Note: the PDK is modified. The flow below ran on ASAP7 with modified .lib files, in which the cells' delays, pin capacitances and power were randomly rescaled. The results are therefore not those of the original ASAP7. The other PDK files (.lef, .gds, wire RC) are unchanged.

### src/rtl/common_fifo_buffer.sv
// Synchronous first-word-fall-through FIFO with valid/ready on both sides.
// Wrap-bit pointers separate full from empty; storage clears on synchronous reset.
module common_fifo_buffer #(
  parameter int BUFFER_WIDTH      = 32,
  parameter int BUFFER_DEPTH_LOG2 = 2
) (
  input  logic                         clk,
  input  logic                         reset,
  input  logic [BUFFER_WIDTH-1:0]      prev_i_data,
  input  logic                         prev_i_valid,
  output logic                         prev_o_ready,
  output logic [BUFFER_WIDTH-1:0]      next_o_data,
  output logic                         next_o_valid,
  input  logic                         next_i_ready,
  output logic [BUFFER_DEPTH_LOG2:0]   o_count,
  output logic                         o_full,
  output logic                         o_empty
);

  localparam int DEPTH = 1 << BUFFER_DEPTH_LOG2;
  localparam int PW    = BUFFER_DEPTH_LOG2 + 1;

  logic [BUFFER_WIDTH-1:0] r_mem [DEPTH];
  logic [PW-1:0]           r_wr_ptr;
  logic [PW-1:0]           r_rd_ptr;

  logic                    w_full;
  logic                    w_empty;
  logic                    w_push;
  logic                    w_pop;

  // Same slot with opposite wrap bits means the writer has lapped the reader.
  assign w_full  = (r_wr_ptr[PW-1] != r_rd_ptr[PW-1]) &&
                   (r_wr_ptr[PW-2:0] == r_rd_ptr[PW-2:0]);
  assign w_empty = (r_wr_ptr == r_rd_ptr);

  assign prev_o_ready = !w_full && !reset;
  assign next_o_valid = !w_empty && !reset;
  assign next_o_data  = reset ? {BUFFER_WIDTH{1'b0}} : r_mem[r_rd_ptr[PW-2:0]];

  assign o_count = r_wr_ptr - r_rd_ptr;
  assign o_full  = w_full;
  assign o_empty = w_empty;

  assign w_push = prev_i_valid && prev_o_ready;
  assign w_pop  = next_o_valid && next_i_ready;

  // Pointer advance on handshakes; reset voids any coinciding handshake.
  always_ff @(posedge clk) begin
    if (reset) begin
      r_wr_ptr <= {PW{1'b0}};
      r_rd_ptr <= {PW{1'b0}};
    end else begin
      if (w_push) begin
        r_wr_ptr <= r_wr_ptr + PW'(1);
      end else begin
        r_wr_ptr <= r_wr_ptr;
      end
      if (w_pop) begin
        r_rd_ptr <= r_rd_ptr + PW'(1);
      end else begin
        r_rd_ptr <= r_rd_ptr;
      end
    end
  end

  // Storage write; cleared on reset so no stale data is ever observable.
  always_ff @(posedge clk) begin
    if (reset) begin
      for (int i = 0; i < DEPTH; i++) begin
        r_mem[i] <= {BUFFER_WIDTH{1'b0}};
      end
    end else if (w_push) begin
      r_mem[r_wr_ptr[PW-2:0]] <= prev_i_data;
    end else begin
      r_mem <= r_mem;
    end
  end

endmodule

### config.mk
export PLATFORM = asap7
export DESIGN_NAME = common_fifo_buffer
export DESIGN_NICKNAME = d
export VERILOG_FILES = /design/src/rtl/common_fifo_buffer.sv
export SDC_FILE = /design/constraint.sdc
export NUM_CORES = 1
export LEC_CHECK = 0
export ABC_AREA = 1
export BUFFER_PORTS_ARGS = -buffer_cell BUFx2_ASAP7_75t_R
export CORE_ASPECT_RATIO = 0.6
export CORE_MARGIN = 1.5
export CORE_UTILIZATION = 47
export CORNER = WC
export CTS_CLUSTER_DIAMETER = 30
export CTS_CLUSTER_SIZE = 20
export DETAILED_ROUTE_END_ITERATION = 8
export PLACE_DENSITY = 0.73
export SYNTH_ARGS = -nofsm -noshare
export SYNTH_HDL_FRONTEND = slang
export SYNTH_SLANG_ARGS = --single-unit
export WC_NLDM_LIB_FILES = /design/modified/asap7sc7p5t_AO_RVT_SS_nldm_211120.lib /design/modified/asap7sc7p5t_INVBUF_RVT_SS_nldm_220122.lib /design/modified/asap7sc7p5t_OA_RVT_SS_nldm_211120.lib /design/modified/asap7sc7p5t_SIMPLE_RVT_SS_nldm_211120.lib /design/modified/asap7sc7p5t_SEQ_RVT_SS_nldm_220123.lib
### constraint.sdc
# times in ps, capacitances in fF
create_clock -name clk -period 640 [get_ports clk]
set_input_delay 128 -clock clk [delete_from_list [all_inputs] [get_ports clk]]
set_output_delay 128 -clock clk [all_outputs]
set_load 3 [all_outputs]
### asap7_excerpts/config.mk
# From asap7/config.mk (excerpt)
# A value set with ?= is a default, which the design's own settings replace.
export DONT_USE_CELLS          = *x1p*_ASAP7* *xp*_ASAP7*
export DONT_USE_CELLS          += SDF* ICG*
export MIN_ROUTING_LAYER       ?= M2
export MIN_CLK_ROUTING_LAYER   ?= M4
export MAX_ROUTING_LAYER       ?= M7
### asap7_excerpts/tech.lef
# From asap7/lef/asap7_tech_1x_201209.lef (excerpt)
LAYER M2
  TYPE ROUTING ;
  DIRECTION HORIZONTAL ;
  WIDTH 0.018 ;
  PITCH 0.045 0.036 ;
END M2
LAYER M3
  TYPE ROUTING ;
  DIRECTION VERTICAL ;
  PITCH 0.036 ;
  WIDTH 0.018 ;
END M3
LAYER M4
  TYPE ROUTING ;
  DIRECTION HORIZONTAL ;
  PITCH 0.048 ;
  WIDTH 0.024 ;
END M4
LAYER M5
  TYPE ROUTING ;
  DIRECTION VERTICAL ;
  PITCH 0.048 ;
  WIDTH 0.024 ;
END M5
LAYER M6
  TYPE ROUTING ;
  DIRECTION HORIZONTAL ;
  PITCH 0.064 ;
  WIDTH 0.032 ;
END M6
LAYER M7
  TYPE ROUTING ;
  DIRECTION VERTICAL ;
  PITCH 0.064 ;
  WIDTH 0.032 ;
  TYPE ROUTING ;
  DIRECTION VERTICAL ;
END M7
# From asap7/lef/asap7sc7p5t_28_R_1x_220121a.lef (excerpt)
SITE asap7sc7p5t
  CLASS CORE ;
  SIZE 0.054 BY 0.270 ;
END asap7sc7p5t
### asap7_excerpts/setRC.tcl
# From asap7/setRC.tcl (excerpt)
# kohm/um and fF/um, for estimates until the routed wires are extracted.
set_layer_rc -layer M2 -resistance 4.62311E-02 -capacitance 1.84542E-01
set_layer_rc -layer M3 -resistance 3.63251E-02 -capacitance 1.53955E-01
set_layer_rc -layer M4 -resistance 2.03083E-02 -capacitance 1.89434E-01
set_layer_rc -layer M5 -resistance 1.93005E-02 -capacitance 1.71593E-01
set_layer_rc -layer M6 -resistance 1.18619E-02 -capacitance 1.76146E-01
set_layer_rc -layer M7 -resistance 1.25311E-02 -capacitance 1.47030E-01
set_wire_rc -signal -resistance 3.23151E-02 -capacitance 1.73323E-01
set_wire_rc -clock -resistance 5.13971E-02 -capacitance 1.44549E-01
### asap7_excerpts/modified/cells.lib
/* Modified .lib (not the original ASAP7 values) */
/* An excerpt, not the whole library; the values are the modified ones that the flow read. It holds,
   for a selection of cell families, the type with the most total area after synthesis of the first
   run. Some cells of the worst setup path after synthesis of the first run are included. Some of
   that path's arcs have their delay table, with only the index points near the path's slews and
   loads. Further tables are examples, with their first few index points only. All files have the
   units and conditions of the first. Other cells, attributes and tables are omitted. */
/* /design/modified/asap7sc7p5t_AO_RVT_SS_nldm_211120.lib (modified) */
library (asap7sc7p5t_AO_RVT_SS_nldm_211120) {
  delay_model : table_lookup;
  capacitive_load_unit (1,ff);
  leakage_power_unit : "1pW";
  time_unit : "1ps";
  voltage_unit : "1V";
  nom_voltage : 0.63;
  lu_table_template (delay_template_7x7_x1) {
    variable_1 : input_net_transition;
    variable_2 : total_output_net_capacitance;
  }
  power_lut_template (power_template_7x7_x1) {
    variable_1 : input_transition_time;
    variable_2 : total_output_net_capacitance;
  }
  cell (AOI21x1_ASAP7_75t_R) {
    area : 0.11664;
    leakage_power () {
      value : 2007.73;
    }
    pin (Y) {
      direction : output;
      function : "(!A1 * !B) + (!A2 * !B)";
      timing () {
        related_pin : "A1";
        timing_sense : negative_unate;
        timing_type : combinational;
        cell_rise (delay_template_7x7_x1) {
          index_1 ("5, 10");
          index_2 ("0.36, 0.72");
          values ( \
            "17.8259, 21.464", \
            "19.5854, 23.2501" \
          );
        }
      }
      internal_power () {
        related_pin : "B";
        when : "(!A1 * !A2)";
        rise_power (power_template_7x7_x1) {
          index_1 ("5, 10");
          index_2 ("0.36, 0.72");
          values ( \
            "0.146476, 0.14827", \
            "0.143952, 0.144903" \
          );
        }
      }
    }
    pin (A1) {
      direction : input;
      capacitance : 1.01916;
    }
    pin (A2) {
      direction : input;
      capacitance : 0.876498;
    }
    pin (B) {
      direction : input;
      capacitance : 1.05569;
    }
  }
}
/* /design/modified/asap7sc7p5t_INVBUF_RVT_SS_nldm_220122.lib (modified) */
library (asap7sc7p5t_INVBUF_RVT_SS_nldm_211120) {
  lu_table_template (delay_template_7x7_x1) {
    variable_1 : input_net_transition;
    variable_2 : total_output_net_capacitance;
  }
  cell (BUFx2_ASAP7_75t_R) {
    area : 0.0729;
    leakage_power () {
      value : 2885.43;
    }
    pin (Y) {
      direction : output;
      function : "A";
    }
    pin (A) {
      direction : input;
      capacitance : 0.59767;
    }
  }
  cell (BUFx3_ASAP7_75t_R) {
    area : 0.08748;
    pin (Y) {
      direction : output;
      function : "A";
      timing () {
        related_pin : "A";
        timing_sense : positive_unate;
        timing_type : combinational;
        cell_fall (delay_template_7x7_x1) {
          index_1 ("40, 80");
          index_2 ("5.76, 11.52");
          values ( \
            "48.3826, 58.8791", \
            "60.1067, 70.8376" \
          );
        }
      }
    }
    pin (A) {
      direction : input;
      capacitance : 0.693494;
    }
  }
  cell (INVx1_ASAP7_75t_R) {
    area : 0.04374;
    leakage_power () {
      value : 636.442;
    }
    pin (Y) {
      direction : output;
      function : "!A";
    }
    pin (A) {
      direction : input;
      capacitance : 0.4688;
    }
  }
  cell (INVx2_ASAP7_75t_R) {
    area : 0.05832;
    pin (Y) {
      direction : output;
      function : "!A";
      timing () {
        related_pin : "A";
        timing_sense : negative_unate;
        timing_type : combinational;
        cell_rise (delay_template_7x7_x1) {
          index_1 ("20, 40, 80, 160");
          index_2 ("2.88, 5.76, 11.52");
          values ( \
            "22.6848, 33.5424, 55.0191", \
            "30.4702, 42.3125, 63.7668", \
            "40.7754, 57.4507, 81.8252", \
            "53.9592, 77.1669, 111.51" \
          );
        }
      }
    }
    pin (A) {
      direction : input;
      capacitance : 0.898582;
    }
  }
}
/* /design/modified/asap7sc7p5t_OA_RVT_SS_nldm_211120.lib (modified) */
library (asap7sc7p5t_OA_RVT_SS_nldm_211120) {
  lu_table_template (delay_template_7x7_x1) {
    variable_1 : input_net_transition;
    variable_2 : total_output_net_capacitance;
  }
  cell (OA21x2_ASAP7_75t_R) {
    area : 0.10206;
    leakage_power () {
      value : 1921.67;
    }
    pin (Y) {
      direction : output;
      function : "(A1 * B) + (A2 * B)";
      timing () {
        related_pin : "A1";
        timing_sense : positive_unate;
        timing_type : combinational;
        cell_rise (delay_template_7x7_x1) {
          index_1 ("5, 10, 20");
          index_2 ("1.44, 2.88, 5.76");
          values ( \
            "46.8058, 55.7992, 71.4962", \
            "49.179, 58.1848, 73.8869", \
            "54.5301, 63.493, 79.207" \
          );
        }
      }
    }
    pin (A1) {
      direction : input;
      capacitance : 0.579696;
    }
    pin (A2) {
      direction : input;
      capacitance : 0.613504;
    }
    pin (B) {
      direction : input;
      capacitance : 0.600717;
    }
  }
}
/* /design/modified/asap7sc7p5t_SIMPLE_RVT_SS_nldm_211120.lib (modified) */
library (asap7sc7p5t_SIMPLE_RVT_SS_nldm_211120) {
  lu_table_template (delay_template_7x7_x1) {
    variable_1 : input_net_transition;
    variable_2 : total_output_net_capacitance;
  }
  power_lut_template (power_template_7x7_x1) {
    variable_1 : input_transition_time;
    variable_2 : total_output_net_capacitance;
  }
  cell (AND3x1_ASAP7_75t_R) {
    area : 0.08748;
    pin (Y) {
      direction : output;
      function : "(A * B * C)";
      timing () {
        related_pin : "A";
        timing_sense : positive_unate;
        timing_type : combinational;
        cell_rise (delay_template_7x7_x1) {
          index_1 ("40, 80, 160");
          index_2 ("0.72, 1.44");
          values ( \
            "45.6247, 51.9441", \
            "55.3544, 61.8467", \
            "69.343, 76.0037" \
          );
        }
      }
    }
    pin (A) {
      direction : input;
      capacitance : 0.603535;
    }
    pin (B) {
      direction : input;
      capacitance : 0.562246;
    }
    pin (C) {
      direction : input;
      capacitance : 0.561377;
    }
  }
  cell (AND4x1_ASAP7_75t_R) {
    area : 0.10206;
    leakage_power () {
      value : 1341.9;
    }
    pin (Y) {
      direction : output;
      function : "(A * B * C * D)";
    }
    pin (A) {
      direction : input;
      capacitance : 0.608367;
    }
    pin (B) {
      direction : input;
      capacitance : 0.562035;
    }
    pin (C) {
      direction : input;
      capacitance : 0.55804;
    }
    pin (D) {
      direction : input;
      capacitance : 0.579129;
    }
  }
  cell (FAx1_ASAP7_75t_R) {
    area : 0.20412;
    leakage_power () {
      value : 3563.85;
    }
    pin (CON) {
      direction : output;
      function : "(!A * !B) + (!A * !CI) + (!B * !CI)";
      timing () {
        related_pin : "A";
        timing_sense : negative_unate;
        timing_type : combinational;
        cell_rise (delay_template_7x7_x1) {
          index_1 ("5, 10");
          index_2 ("0.72, 1.44, 2.88");
          values ( \
            "46.4386, 61.2947, 90.7574", \
            "49.1512, 64.0528, 93.5861" \
          );
        }
      }
    }
    pin (SN) {
      direction : output;
      function : "(A * B * !CI) + (A * !B * CI) + (!A * B * CI) + (!A * !B * !CI)";
    }
    pin (A) {
      direction : input;
      capacitance : 1.36195;
    }
    pin (B) {
      direction : input;
      capacitance : 1.49021;
    }
    pin (CI) {
      direction : input;
      capacitance : 1.13084;
    }
  }
  cell (NOR2x1_ASAP7_75t_R) {
    area : 0.08748;
    pin (Y) {
      direction : output;
      function : "(!A * !B)";
      timing () {
        related_pin : "B";
        timing_sense : negative_unate;
        timing_type : combinational;
        cell_rise (delay_template_7x7_x1) {
          index_1 ("40, 80, 160");
          index_2 ("1.44, 2.88");
          values ( \
            "28.7422, 39.5475", \
            "36.1581, 50.7843", \
            "45.2872, 64.7788" \
          );
        }
      }
    }
    pin (A) {
      direction : input;
      capacitance : 1.12825;
    }
    pin (B) {
      direction : input;
      capacitance : 1.14678;
    }
  }
  cell (NOR3x1_ASAP7_75t_R) {
    area : 0.16038;
    leakage_power () {
      value : 2018.3;
    }
    pin (Y) {
      direction : output;
      function : "(!A * !B * !C)";
      internal_power () {
        related_pin : "C";
        rise_power (power_template_7x7_x1) {
          index_1 ("5, 10");
          index_2 ("0.72, 1.44");
          values ( \
            "0.455624, 0.455758", \
            "0.454424, 0.455455" \
          );
        }
      }
    }
    pin (A) {
      direction : input;
      capacitance : 1.48398;
    }
    pin (B) {
      direction : input;
      capacitance : 1.4385;
    }
    pin (C) {
      direction : input;
      capacitance : 1.38436;
    }
  }
  cell (OR4x1_ASAP7_75t_R) {
    area : 0.10206;
    leakage_power () {
      value : 1053.61;
    }
    pin (Y) {
      direction : output;
      function : "(A) + (B) + (C) + (D)";
      timing () {
        related_pin : "A";
        timing_sense : positive_unate;
        timing_type : combinational;
        cell_rise (delay_template_7x7_x1) {
          index_1 ("5, 10");
          index_2 ("0.72, 1.44");
          values ( \
            "21.8465, 27.3767", \
            "23.9702, 29.5015" \
          );
        }
      }
    }
    pin (A) {
      direction : input;
      capacitance : 0.45427;
    }
    pin (B) {
      direction : input;
      capacitance : 0.418102;
    }
    pin (C) {
      direction : input;
      capacitance : 0.414799;
    }
    pin (D) {
      direction : input;
      capacitance : 0.430456;
    }
  }
  cell (XOR2x2_ASAP7_75t_R) {
    area : 0.16038;
    leakage_power () {
      value : 2435.73;
    }
    pin (Y) {
      direction : output;
      function : "(A * !B) + (!A * B)";
      timing () {
        related_pin : "A";
        timing_sense : positive_unate;
        timing_type : combinational;
        when : "!B";
        cell_rise (delay_template_7x7_x1) {
          index_1 ("5, 10, 20");
          index_2 ("1.44, 2.88");
          values ( \
            "55.0742, 65.2538", \
            "57.5027, 67.6605", \
            "61.686, 71.8435" \
          );
        }
      }
    }
    pin (A) {
      direction : input;
      capacitance : 0.83031;
    }
    pin (B) {
      direction : input;
      capacitance : 0.883133;
    }
  }
}
/* /design/modified/asap7sc7p5t_SEQ_RVT_SS_nldm_220123.lib (modified) */
library (asap7sc7p5t_SEQ_RVT_SS_nldm_220123) {
  lu_table_template (delay_template_7x7) {
    variable_1 : input_net_transition;
    variable_2 : total_output_net_capacitance;
  }
  power_lut_template (passive_power_template_7x1) {
    variable_1 : input_transition_time;
  }
  cell (DFFHQNx1_ASAP7_75t_R) {
    area : 0.2916;
    leakage_power () {
      value : 3211.2;
    }
    pin (QN) {
      direction : output;
      function : "IQN";
      timing () {
        related_pin : "CLK";
        timing_sense : non_unate;
        timing_type : rising_edge;
        cell_fall (delay_template_7x7) {
          index_1 ("5, 10");
          index_2 ("2.88, 5.76");
          values ( \
            "110.202, 133.43", \
            "112.424, 135.659" \
          );
        }
      }
    }
    pin (CLK) {
      direction : input;
      capacitance : 0.37071;
      internal_power () {
        when : "(!D * !QN)";
        fall_power (passive_power_template_7x1) {
          index_1 ("5, 10, 20");
          values ( \
            "0.315911, 0.314439, 0.311571" \
          );
        }
      }
    }
    pin (D) {
      direction : input;
      capacitance : 0.435523;
    }
    ff (IQN,IQNN) {
      clocked_on : "CLK";
      next_state : "!D";
    }
  }
}
(results with the modified .lib)
# Cells and area after synthesis of the first run, for the excerpt's cell types
[synth_cell_usage] cell="DFFHQNx1" count=134 area_um2=39.074
[synth_cell_usage] cell="NOR3x1" count=129 area_um2=20.689
[synth_cell_usage] cell="AOI21x1" count=131 area_um2=15.280
[synth_cell_usage] cell="AND4x1" count=128 area_um2=13.064
[synth_cell_usage] cell="OA21x2" count=96 area_um2=9.798
[synth_cell_usage] cell="INVx1" count=170 area_um2=7.436
[synth_cell_usage] cell="BUFx2" count=96 area_um2=6.998
[synth_cell_usage] cell="AND3x1" count=35 area_um2=3.062
[synth_cell_usage] cell="NOR2x1" count=22 area_um2=1.925
[synth_cell_usage] cell="XOR2x2" count=3 area_um2=0.481
[synth_cell_usage] cell="OR4x1" count=3 area_um2=0.306
[synth_cell_usage] cell="FAx1" count=1 area_um2=0.204
[synth_cell_usage] cell="BUFx3" count=1 area_um2=0.087
[synth_cell_usage] cell="INVx2" count=1 area_um2=0.058
[synth_cell_usage] cell="types not in the excerpt (8)" count=56 area_um2=5.978
[synth_cell_usage] cell="all cells" count=1006 area_um2=124.440

# Cell delays on the worst setup path before layout of the first run
# No wires, ideal clock.
[synth_launch] kind="register to output" launch_clock_arrival_ps=0.0
[synth_arcs] cell="DFFHQNx1" pins="CLK->QN" edge_in_out="rise->fall" input_slew_ps=0.0 load_cap_fF=3.75 cell_delay_ps=115.0
[synth_arcs] cell="INVx2" pins="A->Y" edge_in_out="fall->rise" input_slew_ps=76.9 load_cap_fF=5.24 cell_delay_ps=53.3
[synth_arcs] cell="NOR2x1" pins="B->Y" edge_in_out="rise->fall" input_slew_ps=64.7 load_cap_fF=1.14 cell_delay_ps=31.0
[synth_arcs] cell="NOR2x1" pins="B->Y" edge_in_out="fall->rise" input_slew_ps=45.0 load_cap_fF=1.63 cell_delay_ps=31.2
[synth_arcs] cell="AND3x1" pins="A->Y" edge_in_out="rise->rise" input_slew_ps=40.3 load_cap_fF=1.32 cell_delay_ps=51.0
[synth_arcs] cell="BUFx6f" pins="A->Y" edge_in_out="rise->rise" input_slew_ps=31.0 load_cap_fF=8.06 cell_delay_ps=37.9
[synth_arcs] cell="NOR2x1" pins="B->Y" edge_in_out="rise->fall" input_slew_ps=26.8 load_cap_fF=2.61 cell_delay_ps=29.5
[synth_arcs] cell="BUFx3" pins="A->Y" edge_in_out="fall->fall" input_slew_ps=45.0 load_cap_fF=6.59 cell_delay_ps=51.4
[synth_arcs] cell="BUFx4f" pins="A->Y" edge_in_out="fall->fall" input_slew_ps=31.1 load_cap_fF=8.48 cell_delay_ps=45.8
[synth_path_end] t_arrival_ps=446.0 t_required_ps=512.0 path_slack_ps=66.0

(results with the modified .lib)
==> results.md, run 1 <==
* Status: complete, but fails checks
* Failing checks: negative setup slack
* Aggregate global routing overflow at 0
* Area growth, synth to finish at 8.600%
* Total clock sinks at ~130
* Hold Fails Final Rpt at 0
* Maximum vdd drop at 1.717 mV
* Maximum achievable frequency at 1371 MHz
* Launch point of the worst hold path: reset
* Minimum clock period at 729.3 ps
* Max-cap viol count at 0
* Clk slew on worst S/H paths at 23 ps
* Sequential cell area fraction in the yosys report at 31.40%
* Critical path peak fanout at 6
* Cell type of the slowest stage on the worst timing path: DFFHQNx3_ASAP7_75t_R
* Clk Tree Root Cell: BUFx4_ASAP7_75t_R
* Post-DR vias/cell at 8.054
* Internal power consumption at 278.9 uW
* Number of ports placed on the die boundary at 75
* Detailed-route wire length at roughly 2800 um
* Ordered cell list for the critical path: BUFx12f > NOR2x2 > BUFx6f > AO21x1 > OA21x2 > BUFx3
* Area of the core region at about 260 um2
* Commonest cells after routing, fill and taps aside: INVx1_ASAP7_75t_R (169), DFFHQNx1_ASAP7_75t_R (132), AOI21x1_ASAP7_75t_R (131), NOR3x1_ASAP7_75t_R (129), AND4x1_ASAP7_75t_R (128)
* Area of the multi-input gates at 68.98 um2
* Via count of the first global-routing pass at 8,226
* Reg area at about 40 um2
* Power per Cell Area at 3090 nW/um2
* Die boundary height at 15.60 um
* Final layout net count at 1,071
* Largest net degree at the start of global routing at 129
* Share of total power in the clock network at a little over two fifths
* Power dissipated by switching net loads at 136.7 uW
* Synthesized area per cell at around 0.12 um2
* Leakage power summed over all cells at around 2.0 uW
* Flop-to-flop setup slack at 12 ps
* X dimension of the die at 24.01 um
* Number of different library cells in the post-synthesis netlist at 22
* Grt peak-use layer: M2
* Type of element launching the critical path: flop
* Setup repair after global routing missed its margin: yes
* Setup Slack @ Placement at 30.06 ps
* # diodes at 0
* Number of fill cells at 1,354
* Total instance count after detailed placement at 1,093
* Total Die Area at 374.6 um2
* M3 track demand over resource at 15.99%
* Slew Viols, Final at 0
* Yosys synthesis warning count at 1
* Most frequent standard cell in the layout excluding fill and tap cells: INVx1_ASAP7_75t_R
* Drc violations at 0
* Max-Slew Margin vs Limit at 24.82%
* Minimum setup slack in the final design at -89.27 ps
* Antenna-violating nets left at 0
* Flops & latches, synth at 134
* TritonCTS clock tree: done
* Worst setup path start: r_rd_ptr[0]$_SDFFE_PP0P_
* CP Data Arrival Time at 601 ps
* Switching fraction of total power at 32.74%
* Post-route fraction of the period consumed by the critical path at 113.9%
* DR pass1 iterations at 7
* Setup CP Type: flop to output pin
* Overall fraction of global-route tracks in use at roughly 8.9%
* Final cell count without fillers at 1,138
* Post-Syn Instances at 1,006
* Combinational group share of total power at 23.6%
* Maximum buffer depth of the clock tree at 2
* Num CTS Buffers at 17
* Iteration-0 DRC count of the detailed router at approximately 170
* Share of layout cells above drive strength 1 at 25.53%
* Required time reported for the critical path endpoint at 512 ps
* Routability Congestion at 0.5540
* Average wire length per cell after detail routing at 2.434 um
* Transition at the pin with the smallest max-transition slack at between 200 and 250 ps
* Worst min-delay path category: primary input to flop
* Number of placement rows at 46
* Worst-Skew Late Latency at 138 ps
* HPWL after DPL at ~1700 um
* Part of the total power dissipated in sequential elements at 34.8%
* Max Clock Skew at 7.218 ps
* Max H-tree Level at 4
* Port bufs at 74
* M2 GRT Util at between 20% and 30%
* Netlist Area Pre-Place at around 120 um2
* Initial Util at between 40% and 50%
* Vias after detailed routing at ~9,200
* Wire length of the first global-routing pass at 4332 um
* Highest cell delay on the worst timing path at 159 ps
* Setup-violating endpoint count in the final report at 38
* Worst flop-to-flop path startpoint: r_rd_ptr[0]$_SDFFE_PP0P_
* Syn_nets at ~1,000
* Type of destination of the critical path: output pin
* M4 Resource Use GR at roughly 2.6%
through the flow:
step | total power (uW) | cell area [um2] | TNS (ps) | hold slack (ps) | utilization, %
after global placement | 242.3 | 127.1 | 0 | 132.8 | 48.85
after detailed placement | 242.8 | 127.1 | 0 | 132.9 | 48.85
after CTS | 418.2 | 134.9 | -2916 | 25.86 | 51.85
final | 417.6 | 135.1 | -2823 | 30.46 | 51.93
after global routing | 429.9 | 135.1 | -3567 | 24.11 | 51.93
after floorplan | 230.0 | 124.4 | 0 | 129.9 | -
per-layer routing:
layer	wire, um	vias to the layer above
M1	-	3485
M2	1120	5001
M3	1237	604
M4	344	75
M5	67	0
M6	0	0
M7	0	-
worst paths after layout:
kind / end / cells after the start
hold reg to reg: r_mem[23]$_SDFFE_PP0P_ / 3
setup reg to reg: r_mem[80]$_SDFFE_PP0P_ / 9
setup / recovery: next_o_data[5] / 6
hold / removal: r_mem[53]$_SDFFE_PP0P_ / 2
cell usage after synthesis:
cell	n	area, um2
OR4x1_ASAP7_75t_R	3	0.3062
FAx1_ASAP7_75t_R	1	0.2041
BUFx2_ASAP7_75t_R	96	6.998
INVx4_ASAP7_75t_R	3	0.2624
BUFx3_ASAP7_75t_R	1	0.08748
AOI21x1_ASAP7_75t_R	131	15.28
XOR2x2_ASAP7_75t_R	3	0.4811
AND3x1_ASAP7_75t_R	35	3.062
INVx1_ASAP7_75t_R	170	7.436
OA21x2_ASAP7_75t_R	96	9.798
NOR2x1_ASAP7_75t_R	22	1.925
NOR2x2_ASAP7_75t_R	1	0.1458
NOR3x2_ASAP7_75t_R	1	0.2916
OAI21x1_ASAP7_75t_R	1	0.1166
AND2x2_ASAP7_75t_R	2	0.1750
AND4x1_ASAP7_75t_R	128	13.06
INVx2_ASAP7_75t_R	1	0.05832
BUFx6f_ASAP7_75t_R	13	1.895
BUFx4f_ASAP7_75t_R	1	0.1166
AO21x1_ASAP7_75t_R	34	2.974
DFFHQNx1_ASAP7_75t_R	134	39.07
NOR3x1_ASAP7_75t_R	129	20.69
power by group through the flow:
stage / clock network, uW / registers, uW / logic [uW]
6_report: 174 / 145 / 98.4
5_1_grt: 181 / 146 / 103
4_1_cts: 174 / 145 / 98.2
3_5_place_dp: 0 / 150 / 92.7
3_3_place_gp: 0 / 150 / 92.3
2_1_floorplan: 0 / 150 / 80.2
worst max-delay path: cells and delay by family, from the launching register on:
| kind | cells | cell delay [ps] |
|---|---|---|
| AOI/OAI and AO/OA | 2 | 123 |
| buffers and inverters | 3 | 133 |
| DFF | 1 | 159 |
| and+or+nand+nor | 1 | 43 |
state kept, by name, summed over array words and instances, names as in the netlist:
register	flops
r_mem	128
r_rd_ptr	3
r_wr_ptr	3
cells by family after synthesis:
family | count (synthesis) | synth area share (%)
compound gates | 262 | 22.64
xor+xnor | 3 | 0.3866
fa+ha+maj | 1 | 0.1640
buf+inv | 285 | 13.54
flops | 134 | 31.40
simple gates | 321 | 31.87
cell type report:
cell class	instances	area share, %
clock buffers	25	3.118
well taps	92	1.985
flip-flops and latches	134	28.95
repair buffers	120	8.825
clock inverters	6	0.3129
multi-input cells	587	51.04
inverters	174	5.772
what timing repair did:
item	in CTS	in global routing
hold endpoints to repair	0	0
gates resized for setup	75	3
pin swaps	10	6
setup buffers	6	2
cloned	6	0
hold buffers	0	0
endpoints found under the setup margin	38	54
(Power assumes the default switching activity.)
==> inputs of run 2 (changes only) <==
--- a/config.mk
+++ b/config.mk
@@ -7,14 +7,14 @@
 export LEC_CHECK = 0
 export ABC_AREA = 1
 export BUFFER_PORTS_ARGS = -buffer_cell BUFx2_ASAP7_75t_R
-export CORE_ASPECT_RATIO = 0.6
 export CORE_MARGIN = 1.5
-export CORE_UTILIZATION = 47
+export CORE_UTILIZATION = 61
 export CORNER = WC
 export CTS_CLUSTER_DIAMETER = 30
 export CTS_CLUSTER_SIZE = 20
 export DETAILED_ROUTE_END_ITERATION = 8
-export PLACE_DENSITY = 0.73
+export PLACE_DENSITY = 0.89
+export RECOVER_POWER = 25
 export SYNTH_ARGS = -nofsm -noshare
 export SYNTH_HDL_FRONTEND = slang
 export SYNTH_SLANG_ARGS = --single-unit
(results with the modified .lib)
==> run 2 against run 1 <==
Effect of this change:
- the flow still finishes with violations (negative setup slack)
- first-iteration DRC count is 30% higher
- sequential share of layout area up 0.26 points
- global-route usage is 1.2 points higher
- worst setup slack gained 9.5 ps
- combinational power fell by 3.0%
- hold slack better by 20 ps
- register-to-register slack improved by 5 ps
- sequential power is essentially flat
- cell area down 0.90%
- final cell count increased by 0.26%
- critical path depth is the same
- largest power group unchanged
- highest routed layer unchanged
==> results.md, run 2 (synthesis results as in run 1) <==
* Type of destination of the critical path: output pin
* Failing checks: negative setup slack
* Setup repair after global routing missed its margin: yes
* Cell seen most often among critical-path stages: OA21x2_ASAP7_75t_R
* Worst flop-to-flop path startpoint: r_rd_ptr[0]$_SDFFE_PP0P_
* Iteration-0 DRC count of the detailed router at 226 (+30%)
* Register with the highest flop count: r_mem
* Power dissipated by switching net loads at 129.8 uW (-5.1%)
* Final layout net count at 1,065 (-0.56%)
* Crit. path cell count at 6 (unchanged)
* Initial Util at 62.17% (+14 points)
* Final cell count without fillers at 1,141 (+0.26%)
* TritonCTS clock tree: done
* Leakage power summed over all cells at 1.913 uW (-2.5%)
* Type of element launching the critical path: flop
* Switching fraction of total power at 31.94% (-0.80 points)
* DR pass1 iterations at 4 (-3)
* Number of cell instances on the worst register-to-register path at 10 (+1)
* Vias after detailed routing at 8,984 (-2.0%)
* Die boundary height at 17.28 um (+11%)
* Flop-to-flop setup slack at 17 ps (+5 ps)
* Setup Slack @ Placement at 30.47 ps (+0.4072 ps)
* Max H-tree Level at 4 (unchanged)
* Status: complete, but fails checks
* Aggregate global routing overflow at 0 (unchanged)
* X dimension of the die at 17.28 um (-28%)
* Worst path bufs/invs at 3 (unchanged)
* Cell type of the slowest stage on the worst timing path: DFFHQNx3_ASAP7_75t_R
* Internal power consumption at 274.6 uW (-1.5%)
* Combinational group share of total power at 23.5% (about the same)
* Max FFs per register at 128 (unchanged)
* Standard cell area after detailed placement at 127.2 um2 (about the same)
* Max-cap viol count at 0 (unchanged)
* Hold buffer count at cts at 0 (unchanged)
* Max-Slew Margin vs Limit at 19.90% (-4.9 points)
* Minimum setup slack in the final design at -79.78 ps (+9.490 ps)
* Worst setup path start: r_rd_ptr[0]$_SDFFE_PP0P_
* Number of ports placed on the die boundary at 75 (unchanged)
* Antenna-violating nets left at 0 (unchanged)
* # diodes at 0 (unchanged)
* Overall power at 406.3 uW (-2.7%)
* Ordered cell list for the critical path: BUFx3 > BUFx6f > OA21x2 > OA21x2 > OA21x2 > BUFx2
* Setup CP Type: flop to output pin
* Max Clock Skew at 7.120 ps (-0.09798 ps)
* Num CTS Buffers at 17 (unchanged)
* Drc violations at 0 (unchanged)
* Number of placement rows at 52 (+13%)
* Largest net degree at the start of global routing at 129 (unchanged)
* Worst-Skew Late Latency at 136 ps (-2 ps)
* Clk Tree Root Cell: BUFx4_ASAP7_75t_R
* Highest cell delay on the worst timing path at 137 ps (-22 ps)
* Part of the total power dissipated in sequential elements at 35.8% (+1.0 points)
* Commonest cells after routing, fill and taps aside: INVx1_ASAP7_75t_R (171), DFFHQNx1_ASAP7_75t_R (132), AOI21x1_ASAP7_75t_R (131), NOR3x1_ASAP7_75t_R (129), AND4x1_ASAP7_75t_R (128)
* Routability Congestion at 0.5291 (-4.5%)
* Total clock sinks at 134 (unchanged)
* Largest registers: r_mem: 128 flops, r_rd_ptr: 3 flops, r_wr_ptr: 3 flops
* Minimum clock period at 719.8 ps (-9.490 ps)
* Maximum vdd drop at 1.575 mV (-8.2%)
* Worst min-delay path category: primary input to flop
* Total instance count after detailed placement at 1,104 (+1.0%)
* Detailed-route wire length at 2524 um (-8.9%)
* Share of total power in the clock network at 40.7% (-0.9 points)
* Cell area after layout at 133.9 um2 (-0.90%)
* Post-route fraction of the period consumed by the critical path at 112.5% (-1.5 points)
* Required time reported for the critical path endpoint at 512 ps (about the same)
* Wire length of the first global-routing pass at 4053 um (-6.4%)
* Post-DR vias/cell at 7.874 (-2.2%)
* Setup-violating endpoint count in the final report at 37 (-2.6%)
* Average wire length per cell after detail routing at 2.212 um (-9.1%)
* Power per Cell Area at 3033 nW/um2 (-1.8%)
* Overall fraction of global-route tracks in use at 10.12% (+1.2 points)
* Slew Viols, Final at 0 (unchanged)
* Worst setup path endpoint: next_o_data[15]
* Critical path peak fanout at 19 (+13)
* Share of layout cells above drive strength 1 at 24.40% (-1.1 points)
* CP Data Arrival Time at 592 ps (-9 ps)
* Terminus of the critical flop-to-flop path: r_mem[17]$_SDFFE_PP0P_
* Area growth, synth to finish at 7.628%
* HPWL after DPL at 1539 um (-7.7%)
* Port bufs at 74 (unchanged)
* Area of the core region at 200.2 um2 (-23%)
* Maximum achievable frequency at 1389 MHz (+1.3%)
* Total Die Area at 298.7 um2 (-20%)
* Clk slew on worst S/H paths at 23 ps (about the same)
* Kind of cell adding the most delay to the critical path: compound AO/OA/AOI/OAI gates
* Via count of the first global-routing pass at 8,311 (+1.0%)
* Maximum buffer depth of the clock tree at 2 (unchanged)
* Finished Core Util at 66.91% (+15 points)
* Most frequent standard cell in the layout excluding fill and tap cells: INVx1_ASAP7_75t_R
* Hold Fails Final Rpt at 0 (unchanged)
* Transition at the pin with the smallest max-transition slack at 256.3 ps (+15.71 ps)
run 2: power groups by stage:
stage | combinational, uW | sequential (uW) | clock (uW)
finish | 95.4 | 145 | 165
global route | 99.3 | 146 | 172
CTS | 94.9 | 145 | 165
detailed placement | 91.4 | 150 | 0
global placement | 90.7 | 150 | 0
floorplan | 80.2 | 150 | 0
run 2: worst reg2reg max path, delay by kind of cell (launching register included):
| kind | cells | stage delay, ps |
|---|---|---|
| compound gates | 1 | 86 |
| buf+inv | 4 | 191 |
| flops | 1 | 137 |
| simple gates | 5 | 190 |
run 2: final cells by class:
class	instances	area, um2
Timing Repair Buffer	114	10.98
Fill cell	937	66.22
Clock buffer	24	4.097
Multi-Input combinational cell	587	68.70
Clock inverter	4	0.2187
Tap cell	104	3.033
Inverter	174	7.786
Sequential cell	134	39.12
run 2: stage by stage:
stage               setup TNS [ps]  hold slack [ps]
floorplan                        0            129.9
global placement                 0            132.6
detailed placement               0            132.6
CTS                          -2396            45.46
global route                 -3202            44.03
finish                       -2489            50.76
run 2: worst min path at each step:
stage	slack, ps	endpoint	start	cells after the start
after floorplan	130	r_mem[53]$_SDFFE_PP0P_	r_mem[53]$_SDFFE_PP0P_	3
after global placement	133	r_mem[46]$_SDFFE_PP0P_	r_mem[46]$_SDFFE_PP0P_	3
after detailed placement	133	r_mem[118]$_SDFFE_PP0P_	r_mem[118]$_SDFFE_PP0P_	3
after CTS	45	r_mem[50]$_SDFFE_PP0P_	reset	2
after global routing	44	r_mem[16]$_SDFFE_PP0P_	reset	2
final	51	r_mem[16]$_SDFFE_PP0P_	reset	2
run 2: per-layer routing:
layer	share of wire (%)	vias up	global-route usage (%)	routed length (um)
M5	2.2	0	2.222	56
M1	-	3470	-	-
M3	51	633	20.86	1284
M4	11	66	2.491	287
M6	0	0	0	0
M7	0	-	0	0
M2	35	4815	23.43	896
run 2: timing repair:
action | CTS | global route
pin swaps | 13 | 8
resized for setup | 55 | 14
endpoints found under the hold margin | 0 | 0
endpoints found under the setup margin | 38 | 129
gates cloned | 4 | 1
setup buffers | 3 | 1
==> inputs of run 3 (changes only) <==
--- a/config.mk
+++ b/config.mk
@@ -5,15 +5,14 @@
 export SDC_FILE = /design/constraint.sdc
 export NUM_CORES = 1
 export LEC_CHECK = 0
-export ABC_AREA = 1
 export BUFFER_PORTS_ARGS = -buffer_cell BUFx2_ASAP7_75t_R
 export CORE_MARGIN = 1.5
-export CORE_UTILIZATION = 61
+export CORE_UTILIZATION = 60
 export CORNER = WC
 export CTS_CLUSTER_DIAMETER = 30
 export CTS_CLUSTER_SIZE = 20
 export DETAILED_ROUTE_END_ITERATION = 8
-export PLACE_DENSITY = 0.89
+export PLACE_DENSITY = 0.88
 export RECOVER_POWER = 25
 export SYNTH_ARGS = -nofsm -noshare
 export SYNTH_HDL_FRONTEND = slang
(results with the modified .lib)
==> run 3 against run 2 <==
Effect of this change:
- the flow still finishes with violations (negative setup slack)
- critical path depth stayed put
- sequential share of layout area is 4.4 points higher
- flip-flop and latch count unchanged
- via count fell by 10%
- die area is 15% lower
- non-clock buffer count grew 17
- first-iteration DRC count grew 30%
- combinational power is 26% higher
- fmax shrank 2.2%
- clock skew increased by 4.9 ps
- worst setup slack got worse by 17 ps
==> results.md, run 3 <==
* Hold Fails Final Rpt at 0 (unchanged)
* Failing checks: negative setup slack
* Num CTS Buffers at 17 (unchanged)
* Number of placement rows at 47 (-9.6%)
* Top area cells in the synthesized netlist: DFFHQNx1_ASAP7_75t_R (39%), OA211x2_ASAP7_75t_R (19%), NAND2x1_ASAP7_75t_R (8.7%)
* Post-synth top area cell: DFFHQNx1_ASAP7_75t_R
* Post-route worst hold slack at 63.98 ps (+13.22 ps)
* Clk slew on worst S/H paths at 25 ps (+2 ps)
* Vias after detailed routing at 8,053 (-10%)
* Post-route fraction of the period consumed by the critical path at 115.0% (+2.6 points)
* Max-cap viol count at 0 (unchanged)
* Clk Tree Root Cell: BUFx4_ASAP7_75t_R
* Setup Slack @ Placement at -11.68 ps (-42.15 ps)
* Average wire length per cell after detail routing at 2.566 um (+16%)
* Total Die Area at 253.2 um2 (-15%)
* Worst path bufs/invs at 3 (unchanged)
* Max H-tree Level at 4 (unchanged)
* Overall power at 446.0 uW (+9.8%)
* Die boundary height at 15.91 um (-7.9%)
* Commonest cells in the synthesized netlist: OA211x2_ASAP7_75t_R (161), DFFHQNx1_ASAP7_75t_R (134), INVx1_ASAP7_75t_R (104)
* Status: complete, but fails checks
* Worst flop-to-flop path startpoint: r_rd_ptr[1]$_SDFFE_PP0P_
* Area growth, synth to finish at 16.65%
* Worst min-delay path category: primary input to flop
* Aggregate global routing overflow at 0 (unchanged)
* Maximum vdd drop at 1.418 mV (-10%)
* Proportion of netlist area held by the largest area contributor at 39.06% (+7.7 points)
* Total clock sinks at 134 (unchanged)
* Launch point of the worst hold path: prev_i_data[26]
* Max FFs per register at 128 (unchanged)
* X dimension of the die at 15.91 um (-7.9%)
* Initial Util at 61.34% (-0.84 points)
* Overall fraction of global-route tracks in use at 11.11% (+0.99 points)
* Share of layout cells above drive strength 1 at 47.31% (+23 points)
* Synthesized area per cell at 0.1287 um2 (+4.1%)
* Power per Cell Area at 3823 nW/um2 (+26%)
* Kind of cell adding the most delay to the critical path: flip-flops
* Final layout net count at 880 (-17%)
* Max Clock Skew at 12.04 ps (+4.925 ps)
* Detailed-route wire length at 2438 um (-3.4%)
* CP Data Arrival Time at 608 ps (+17 ps)
* Transition at the pin with the smallest max-transition slack at 241.1 ps (-15.18 ps)
* Worst setup path start: r_rd_ptr[1]$_SDFFE_PP0P_
* Post-DR vias/cell at 8.477 (+7.7%)
* Commonest cells after routing, fill and taps aside: OA211x2_ASAP7_75t_R (161), DFFHQNx1_ASAP7_75t_R (130), INVx1_ASAP7_75t_R (100), NAND2x1_ASAP7_75t_R (76), BUFx2_ASAP7_75t_R (51)
* Minimum clock period at 736.3 ps (+16.53 ps)
* Number of ports placed on the die boundary at 75 (unchanged)
* DR pass1 iterations at 4 (unchanged)
* Via count of the first global-routing pass at 7,231 (-13%)
* Post-Syn Instances at 777 (-23%)
* Share of synthesized registers carrying an async set or reset at 0% (unchanged)
* Routability Congestion at 0.5359 (+1.3%)
* Type of destination of the critical path: output pin
* Port bufs at 74 (unchanged)
* Worst-Skew Late Latency at 143 ps (+7 ps)
* Final sum of negative setup slack at -3426 ps (-936.9 ps)
* Netlist Area Pre-Place at 100.0 um2 (-20%)
* Drc violations at 0 (unchanged)
* Max-Slew Margin vs Limit at 24.65% (+4.7 points)
* Iteration-0 DRC count of the detailed router at 294 (+30%)
* Wire length of the first global-routing pass at 3630 um (-10%)
* Sequential cell area fraction in the yosys report at 39.06% (+7.7 points)
* Slew Viols, Final at 0 (unchanged)
* Largest registers: r_mem: 128 flops, r_rd_ptr: 3 flops, r_wr_ptr: 3 flops
* Minimum setup slack in the final design at -96.31 ps (-16.53 ps)
* HPWL after DPL at 1353 um (-12%)
* Number of different library cells in the post-synthesis netlist at 26 (+18%)
* # diodes at 0 (unchanged)
* Top FF cell, synth: DFFHQNx1_ASAP7_75t_R
* Maximum buffer depth of the clock tree at 2 (unchanged)
* Hold buffer count at cts at 0 (unchanged)
* Most frequent standard cell in the layout excluding fill and tap cells: OA211x2_ASAP7_75t_R
* Maximum achievable frequency at 1358 MHz (-2.2%)
* Leakage power summed over all cells at 1.696 uW (-11%)
* Highest cell delay on the worst timing path at 144 ps (+7 ps)
* Largest net degree at the start of global routing at 82 (-36%)
* Setup-violating endpoint count in the final report at 88 (+140%)
* Yosys synthesis warning count at 1 (unchanged)
* Setup CP Type: flop to output pin
* Register with the highest flop count: r_mem
* Area of the core region at 163.1 um2 (-19%)
* Flops & latches, synth at 134 (unchanged)
* Setup repair after global routing missed its margin: yes
* Leading cell type by number of instances after synthesis: OA211x2_ASAP7_75t_R
* Ordered cell list for the critical path: BUFx12f > BUFx16f > NAND2x1 > OA211x2 > OA21x2 > BUFx2
* Antenna-violating nets left at 0 (unchanged)
* Type of element launching the critical path: flop
* TritonCTS clock tree: done
* Syn_nets at 814 (-22%)
* Required time reported for the critical path endpoint at 512 ps (about the same)
* Cell type of the slowest stage on the worst timing path: DFFHQNx3_ASAP7_75t_R
* Critical path peak fanout at 19 (unchanged)
==> run 3: cell types whose count changed after synthesis, moves of 66 or more <==
cell                 delta
AND4x1_ASAP7_75t_R     -96
NAND2x1_ASAP7_75t_R    +99
NOR3x1_ASAP7_75t_R    -129
OA211x2_ASAP7_75t_R   +161
AOI21x1_ASAP7_75t_R   -130
INVx1_ASAP7_75t_R      -66
==> run 3: report_power, final <==
group / leakage [uW] / switching [uW] / internal, uW / total, uW
Sequential: 0.363 / 8.39 / 149 / 158
Combinational: 1.20 / 64.6 / 53.7 / 120
Clock: 0.128 / 74.1 / 94.5 / 169
Total: 1.70 / 147 / 297 / 446
==> run 3: area by class of cell <==
| type | instances | area [um2] |
|---|---|---|
| fill | 681 | 46.41 |
| inverter | 105 | 4.739 |
| clock buffer | 21 | 3.747 |
| tap | 94 | 2.741 |
| multi-input combinational | 454 | 51.54 |
| clock inverter | 11 | 0.8748 |
| timing repair buffer | 131 | 13.88 |
| sequential | 134 | 39.16 |
==> run 3: kinds of logic after synthesis <==
family | synth area share, %
simple gates | 16.57
compound gates | 32.08
xor+xnor | 0.9765
buf+inv | 11.11
fa+ha+maj | 0.2041
flops | 39.06
==> run 3: metrics by stage <==
step / utilization (%) / cell area, um2 / std cells
floorplan: - / 100.0 / 777
global placement: 63.99 / 104.4 / 888
finish: 71.54 / 116.7 / 950
detailed placement: 63.99 / 104.4 / 888
CTS: 68.89 / 112.4 / 929
global route: 71.54 / 116.7 / 950
==> run 3: what timing repair did <==
item | in CTS | in global routing
setup buffers | 4 | 14
endpoints found under the hold margin | 0 | 0
gates cloned | 5 | 7
pin swaps | 32 | 43
endpoints found under the setup margin | 48 | 132
resized for setup | 59 | 75
==> run 3: final timing paths <==
kind | endpoint | slack (ps) | cells past startpoint
worst max-delay path | next_o_data[15] | -96 | 6
worst min-delay path | r_mem[122]$_SDFFE_PP0P_ | 64 | 2
worst max register to register | r_mem[12]$_SDFFE_PP0P_ | -25 | 9
worst min register to register | r_mem[77]$_SDFFE_PP0P_ | 118 | 1
==> run 3: layer usage <==
| layer | track usage, % | share of wire (%) | wire length, um | vias to the layer above |
|---|---|---|---|---|
| M1 | - | - | - | 2885 |
| M2 | 25.16 | 32 | 785 | 4262 |
| M3 | 22.50 | 51 | 1232 | 797 |
| M4 | 3.441 | 14 | 348 | 107 |
| M5 | 2.946 | 2.9 | 71 | 2 |
| M6 | 0 | 0 | 0 | 0 |
| M7 | 0 | 0 | 0 | - |
